File: config.mk
export PLATFORM = ihp-sg13g2
export DESIGN_NAME = vga_sync_gen
export DESIGN_NICKNAME = d
export VERILOG_FILES = /design/src/rtl/vga_sync_gen.sv
export SDC_FILE = /design/constraint.sdc
export NUM_CORES = 1
export LEC_CHECK = 0
export ABC_AREA = 1
export BUFFER_PORTS_ARGS = -buffer_cell sg13g2_buf_2
export CAP_MARGIN = 30
export CORE_ASPECT_RATIO = 1.1
export CORE_MARGIN = 20
export CORE_UTILIZATION = 62
export CTS_BUF_LIST = sg13g2_buf_2
export CTS_CLUSTER_DIAMETER = 40
export CTS_CLUSTER_SIZE = 7
export DETAILED_ROUTE_END_ITERATION = 12
export PLACE_DENSITY = 0.95
export SLEW_MARGIN = 30
export SYNTH_ARGS = -nofsm -noshare
export SYNTH_HDL_FRONTEND = slang
export SYNTH_SLANG_ARGS = --single-unit
File: constraint.sdc
create_clock -name clk -period 4 [get_ports clk]
set_clock_uncertainty 0.1 [all_clocks]
set_input_delay 0.4 -clock clk [delete_from_list [all_inputs] [get_ports clk]]
set_output_delay 0.4 -clock clk [all_outputs]
set_load 0.02 [all_outputs]
File: src/rtl/vga_sync_gen.sv
`default_nettype none
// ============================================================================
//  Module      : vga_sync_gen
//  Description : VGA raster timing generator (640x480@60 Hz at defaults).
//                Every output is registered from the same next raster position.
//  Revision    : 1.0 - initial release
// ============================================================================
module vga_sync_gen #(
    parameter int CLK_DIV  = 4,
    parameter int H_ACTIVE = 640,
    parameter int H_FP     = 16,
    parameter int H_SYNC   = 96,
    parameter int H_BP     = 48,
    parameter int V_ACTIVE = 480,
    parameter int V_FP     = 10,
    parameter int V_SYNC   = 2,
    parameter int V_BP     = 33
) (
    input  logic       clk,
    input  logic       rst,
    output logic       pix_tick,
    output logic [9:0] hcount,
    output logic [9:0] vcount,
    output logic       video_on,
    output logic       hsync,
    output logic       vsync,
    output logic       frame_tick
);

    localparam int c_H_TOTAL = H_ACTIVE + H_FP + H_SYNC + H_BP;
    localparam int c_V_TOTAL = V_ACTIVE + V_FP + V_SYNC + V_BP;
    localparam int c_DIV_W   = (CLK_DIV > 1) ? $clog2(CLK_DIV) : 1;

    localparam logic [c_DIV_W-1:0] c_DIV_LAST = c_DIV_W'(CLK_DIV - 1);
    localparam logic [9:0] c_H_LAST     = 10'(c_H_TOTAL - 1);
    localparam logic [9:0] c_V_LAST     = 10'(c_V_TOTAL - 1);
    localparam logic [9:0] c_H_ACT      = 10'(H_ACTIVE);
    localparam logic [9:0] c_V_ACT      = 10'(V_ACTIVE);
    localparam logic [9:0] c_HS_FIRST   = 10'(H_ACTIVE + H_FP);
    localparam logic [9:0] c_HS_LAST    = 10'(H_ACTIVE + H_FP + H_SYNC - 1);
    localparam logic [9:0] c_VS_FIRST   = 10'(V_ACTIVE + V_FP);
    localparam logic [9:0] c_VS_LAST    = 10'(V_ACTIVE + V_FP + V_SYNC - 1);

    logic [c_DIV_W-1:0] r_div;
    logic               w_adv;
    logic [9:0]         w_h_next;
    logic [9:0]         w_v_next;

    // Next raster position; only consumed on an advance edge.
    always_comb begin
        w_adv    = (r_div == c_DIV_LAST);
        w_h_next = hcount + 10'd1;
        w_v_next = vcount;
        if (hcount == c_H_LAST) begin
            w_h_next = 10'd0;
            w_v_next = (vcount == c_V_LAST) ? 10'd0 : vcount + 10'd1;
        end
    end

    always_ff @(posedge clk) begin
        if (rst) begin
            r_div      <= '0;
            hcount     <= c_H_LAST;
            vcount     <= c_V_LAST;
            video_on   <= 1'b0;
            hsync      <= 1'b1;
            vsync      <= 1'b1;
            pix_tick   <= 1'b0;
            frame_tick <= 1'b0;
        end else begin
            pix_tick   <= w_adv;
            frame_tick <= w_adv && (w_h_next == 10'd0) && (w_v_next == c_V_ACT);
            if (w_adv) begin
                r_div    <= '0;
                hcount   <= w_h_next;
                vcount   <= w_v_next;
                video_on <= (w_h_next < c_H_ACT) && (w_v_next < c_V_ACT);
                hsync    <= !((w_h_next >= c_HS_FIRST) && (w_h_next <= c_HS_LAST));
                vsync    <= !((w_v_next >= c_VS_FIRST) && (w_v_next <= c_VS_LAST));
            end else begin
                r_div    <= r_div + 1'b1;
            end
        end
    end

endmodule
`default_nettype wire

==> impl_metrics.json, run 1 <==
{
  "ys_seq_area_share_pct": 48.3,
  "cts_tree": "done",
  "yosysTopAreaCellShare_pct": 48.3,
  "core-area_sq_um": 4040,
  "path_cells": "nand2_2 > nor2_2 > nand2_2 > nor2_2 > nand4_1 > o21ai_1 > nand2_2 > nor3_2 > nand2_1 > nor3_1 > nor2b_1",
  "path_common_cell": "nand2_2",
  "fmax_mhz": 556,
  "grt_pass1_vias": 1357,
  "io_pins": 27,
  "rsz0062_at_grt": "false",
  "n_antenna_cell": 0,
  "cts_max_path_buffers": 2,
  "cts.sinks": 27,
  "fp.dieH_um": 110,
  "nWellTaps": 0,
  "final.fill_count": 182,
  "h-tree-depth": 2,
  "antenna_found_initial": 0,
  "cp-end-kind": "flip-flop",
  "wirelength_um": 5100,
  "yosysTopAreaCell": "dfrbpq_1",
  "syn_area_per_cell_sq_um": 13.8,
  "nets": 260,
  "cts_buffers": 5,
  "path_clk_slew_ps": 80,
  "slowest_delay_ps": 260,
  "grt_pass1_wl_um": 8260,
  "ys_top_cells_by_area": "dfrbpq_1 (48%), nand2_1 (8.5%), nor2_1 (8.5%), inv_1 (5.8%), o21ai_1 (5.0%)",
  "dp_cells": 251,
  "slew_viol_final": 0,
  "period_minus_slack_ps": 1800,
  "arrival_ps": 1810,
  "grtUsagemetal4_pct": 0.424,
  "startpoint_type": "flip-flop",
  "power_frac_seq_pct": 61.9,
  "crit_slowest_cell": "nand4_1",
  "cts_resized": 0,
  "dieArea_sq_um": 11300,
  "required_ps": 4010,
  "finalNonFillerCells": 257,
  "ys.flop_type": "dfrbpq_1",
  "postCtsHoldBufs": 0,
  "maxCapViolations": 0,
  "drv_fanout": 0,
  "vias_per_cell": 5.43,
  "dp_hpwl_um": 4100,
  "synth_common_cells": "nand2_1 (32), nor2_1 (32), inv_1 (29)",
  "status": "finished clean",
  "finalSetupViolCount": 0,
  "overflow": 0,
  "crit_family": "simple AND/OR/NAND/NOR gates",
  "hold_viol_final": 0,
  "p_leak_nw": 67.4,
  "synthCells": 198,
  "clkPwrFrac_pct": 13.7,
  "ys_warn_count": 1,
  "swShare_pct": 26.8,
  "dr.pass1.iters": 4,
  "core.rowCount": 17,
  "power_per_cell_area_nw_per_um2": 187,
  "path_max_fanout": 5,
  "io_buffers": 26,
  "comb_power_share_pct": 24.4,
  "internal_power_mw": 0.441,
  "ys_ff_latch": 27,
  "post-cts-setup-buffer-count": 0,
  "track_usage_pct": 6.56,
  "fin_crit_sh_pct": 45.0,
  "synth.distinct_cells": 22,
  "dieWidth_um": 103,
  "detail_route.wl_per_cell_um": 19.8,
  "cts-root-buf": "buf_2",
  "busiest_layer": "Metal2",
  "place.gp.congestion": 0.472,
  "initial_utilization_pct": 67.8,
  "area_growth_pct": 17.6,
  "drtIter0Drc": 121,
  "critPathKind": "flip-flop to flip-flop",
  "netlist_area_sq_um": 2740,
  "grt_max_degree": 9,
  "max_slew.worst_pin.slew_ps": 271,
  "drc": 0,
  "final_layout_size_suffix_gt1_share_pct": 16.3,
  "clk_latency_ps": 220,
  "dr_total_vias": 1396,
  "utilization_pct": 79.7,
  "timing.slew.headroom_pct": 89.2,
  "use_metal2_pct": 19.5,
  "ir_worst_vdd_mv": 4.11,
  "postRouteAntennaNets": 0,
  "switchingPower_mw": 0.162,
  "crit_buf_inv": 0,
  "hold_class": "flip-flop to flip-flop",
  "tns_ps": 0,
  "grtUsagemetal3_pct": 7.93
}
==> per-layer routing <==
layer   part of all wire, %  wire length (um)
Metal2                   57              2920
Metal3                   38              1930
Metal4                  4.7               242
Metal5                    0                 0
==> sequential cells by signal (all words and copies together) (netlist names) <==
register / flops
hcount: 10
vcount: 10
r_div: 2
frame_tick: 1
hsync: 1
pix_tick: 1
video_on: 1
vsync: 1
==> per-stage QoR <==
stage | hold slack, ps | power [mW] | setup slack, ps | area (sq um)
global placement | 163 | 0.520 | 2310 | 3170
detailed placement | 171 | 0.524 | 2270 | 3170
CTS | 193 | 0.602 | 2230 | 3220
floorplan | 146 | 0.488 | 2480 | 2930
global route | 214 | 0.629 | 2040 | 3220
finish | 189 | 0.603 | 2200 | 3220
==> worst paths after layout <==
kind	cells past startpoint	to	start	slack (ps)
worst max register to register	11	vsync	hcount[3]	2200
worst min-delay path	1	r_div[0]	r_div[0]	190
worst min register to register	1	r_div[0]	r_div[0]	190
worst max-delay path	11	vsync	hcount[3]	2200
==> power groups by stage <==
stage | registers, mW | clock network, mW | logic, mW
after floorplan | 0.386 | 0 | 0.102
after global placement | 0.380 | 0 | 0.140
after detailed placement | 0.380 | 0 | 0.144
after CTS | 0.373 | 0.0834 | 0.146
after global routing | 0.373 | 0.0926 | 0.164
final | 0.373 | 0.0826 | 0.147
==> layout make-up <==
type | instances | area, sq um | area share (%)
sequential | 27 | 1320 | 41.1
multi-input combinational | 139 | 1240 | 38.4
timing repair buffer | 29 | 258 | 8.00
tie | 27 | 196 | 6.08
inverter | 29 | 158 | 4.90
clock buffer | 5 | 45.4 | 1.41
clock inverter | 1 | 5.44 | 0.169
==> worst reg2reg max path: stages, from the launching register on <==
cell and delay (ps):
dfrbpq_1 250, nand2_2 80, nor2_2 120, nand2_2 80
nor2_2 100, nand4_1 260, o21ai_1 230, nand2_2 90
nor3_2 100, nand2_1 70, nor3_1 140, nor2b_1 50
==> cell usage in the layout, fill, tap and decap left out <==
| cell type | count |
|---|---|
| a21oi_1 | 3 |
| a22oi_1 | 7 |
| and3_1 | 3 |
| buf_1 | 3 |
| buf_2 | 31 |
| dfrbpq_1 | 27 |
| inv_1 | 30 |
| nand2_1 | 32 |
| nand2_2 | 4 |
| nand2b_1 | 6 |
| nand3_1 | 11 |
| nand3b_1 | 1 |
| nand4_1 | 4 |
| nor2_1 | 32 |
| nor2_2 | 3 |
| nor2b_1 | 4 |
| nor2b_2 | 1 |
| nor3_1 | 6 |
| nor3_2 | 3 |
| nor4_1 | 1 |
| o21ai_1 | 15 |
| tiehi | 27 |
| xnor2_1 | 3 |
==> cells by family after synthesis <==
group | after synthesis | synth area share (%)
compound gates | 25 | 8.74
buf+inv | 31 | 6.30
simple gates | 111 | 34.8
flops | 27 | 48.3
xor+xnor | 3 | 1.59
other cells | 1 | 0.265
Power figures use the tool's default switching activity.
==> run 2: changes to the inputs <==
--- a/config.mk
+++ b/config.mk
@@ -10,12 +10,12 @@
 export CAP_MARGIN = 30
 export CORE_ASPECT_RATIO = 1.1
 export CORE_MARGIN = 20
-export CORE_UTILIZATION = 62
+export CORE_UTILIZATION = 58
 export CTS_BUF_LIST = sg13g2_buf_2
 export CTS_CLUSTER_DIAMETER = 40
 export CTS_CLUSTER_SIZE = 7
 export DETAILED_ROUTE_END_ITERATION = 12
-export PLACE_DENSITY = 0.95
+export PLACE_DENSITY = 0.9
 export SLEW_MARGIN = 30
 export SYNTH_ARGS = -nofsm -noshare
 export SYNTH_HDL_FRONTEND = slang
==> constraint.sdc (replaced) <==
create_clock -name clk -period 1.75 [get_ports clk]
set_clock_uncertainty 0.1 [all_clocks]
set_input_delay 0.175 -clock clk [delete_from_list [all_inputs] [get_ports clk]]
set_output_delay 0.175 -clock clk [all_outputs]
set_load 0.02 [all_outputs]
==> run 2 against run 1 <==
Net effect: sequential power rose by 130%; critical endpoint is now vcount[8]; die area rose by 4.3%; flip-flop and latch count did not move; count of clock-buffer cells in the layout did not move; sequential share of layout area fell by 1.0 points; first-iteration DRC count fell by 1.7%; maximum frequency rose by 6.2%.
==> impl_metrics.json, run 2 (synthesis gave the netlist of run 1 again) <==
{
  "status": "finished clean",
  "crit_family": "simple AND/OR/NAND/NOR gates",
  "io_pins": 27,
  "crit_slowest_cell": "dfrbpq_1",
  "path_clk_slew_ps": 80,
  "dp_hpwl_um": 4210,
  "n_antenna_cell": 0,
  "h-tree-depth": 2,
  "initial_utilization_pct": 61.6,
  "path_max_fanout": 5,
  "period_minus_slack_ps": 1690,
  "final.fill_count": 222,
  "critPathKind": "flip-flop to flip-flop",
  "drc": 0,
  "io_buffers": 26,
  "power_per_cell_area_nw_per_um2": 422,
  "overflow": 0,
  "r2r_cells": 10,
  "area_growth_pct": 20.9,
  "rrSetupSlack_ps": 60,
  "nWellTaps": 0,
  "worst_slack_ps": 55.6,
  "max_slew.worst_pin.slew_ps": 312,
  "arrival_ps": 1670,
  "fmax_mhz": 590,
  "placed_cell_area_sq_um": 3180,
  "core-area_sq_um": 4440,
  "cts-root-buf": "buf_2",
  "final_layout_size_suffix_gt1_share_pct": 18.0,
  "track_usage_pct": 6.48,
  "startpoint_type": "flip-flop",
  "path_cells": "nand2_2 > nor2_2 > nor2b_2 > nand3_1 > nor2_1 > nand3_1 > nand2b_2 > nor3_2 > xnor2_1 > nor2_1",
  "fin_crit_sh_pct": 96.8,
  "drtIter0Drc": 119,
  "seqCellArea_sq_um": 1330,
  "tns_ps": 0,
  "place.gp.congestion": 0.473,
  "crit_buf_inv": 0,
  "dp_cells": 253,
  "hold_viol_final": 0,
  "finalSetupViolCount": 0,
  "grt_pass1_wl_um": 8420,
  "worstReg2RegEnd": "vcount[8]",
  "hold-worst-slack_ps": 39.1,
  "drv_fanout": 0,
  "power_mw": 1.40,
  "p_leak_nw": 84.3,
  "cts_tree": "done",
  "required_ps": 1730,
  "wirelength_um": 5300,
  "fin_area_sq_um": 3310,
  "cts_max_path_buffers": 2,
  "grt_max_degree": 9,
  "nets": 270,
  "detail_route.wl_per_cell_um": 19.8,
  "slowest_delay_ps": 250,
  "dr.pass1.iters": 4,
  "finalNonFillerCells": 267,
  "grt_pass1_vias": 1365,
  "cp-end-kind": "flip-flop",
  "utilization_pct": 74.6,
  "maxCapViolations": 0,
  "worst-path-stages": 10,
  "mostFrequentLayoutCells": "nand2_1 (32), buf_2 (32), inv_1 (30), nor2_1 (30), tiehi (27)",
  "core.rowCount": 18,
  "timing.slew.headroom_pct": 87.6,
  "postCtsHoldBufs": 0,
  "critical_path.endpoint": "vcount[8]",
  "slew_viol_final": 0,
  "ir_worst_vdd_mv": 4.14,
  "fp.dieH_um": 112,
  "clk_latency_ps": 210,
  "cts_buffers": 5,
  "dr_total_vias": 1437,
  "r2r_start": "hcount[3]",
  "dieWidth_um": 106,
  "startpoint": "hcount[3]",
  "hold_class": "input port to flip-flop",
  "postRouteAntennaNets": 0,
  "multiInputGateArea_sq_um": 1250,
  "dp_slack_ps": 106,
  "reg_top3": "hcount (10), vcount (10), r_div (2)",
  "cts.sinks": 27,
  "vias_per_cell": 5.38,
  "antenna_found_initial": 0,
  "dieArea_sq_um": 11800
}
-- run 2: power breakdown --
group	internal, mW	switching (mW)
logic	0.134	0.227
registers	0.836	0.0207
clock network	0.0593	0.119
-- run 2: cell type report --
| cell class | count | share of cell area [%] |
|---|---|---|
| tie cells | 27 | 5.92 |
| repair buffers | 39 | 10.0 |
| flip-flops and latches | 27 | 40.1 |
| multi-input cells | 139 | 37.7 |
| clock buffers | 5 | 1.37 |
| clock inverters | 1 | 0.164 |
| inverters | 29 | 4.77 |
-- run 2: worst min-delay path by stage --
stage	endpoint	from	slack, ps	cells after the start
2_1_floorplan	vcount[8]	rst	130	1
3_3_place_gp	r_div[0]	r_div[0]	160	1
3_5_place_dp	r_div[0]	r_div[0]	160	1
4_1_cts	vcount[7]	rst	30	2
5_1_grt	vcount[7]	rst	20	2
6_report	vcount[7]	rst	40	2
-- run 2: metal layers --
layer	vias to the layer above	GRT usage [%]	wire (um)	share of wire, %
Metal5	-	0	0	0
Metal4	0	0	266	5.0
Metal3	59	8.56	2000	38
Metal2	605	18.7	3030	57
Metal1	773	-	-	-
-- run 2: what timing repair did --
item	4_1_cts	5_1_grt
resized for setup	0	6
setup buffers	0	8
setup endpoints to repair	0	7
-- run 2: worst register-to-register path, stage by stage (launching register included) --
cell      delay (ps)
dfrbpq_1         250
nand2_2           70
nor2_2           120
nor2b_2          180
nand3_1          150
nor2_1            90
nand3_1          170
nand2b_2         180
nor3_2           100
xnor2_1           90
nor2_1            70
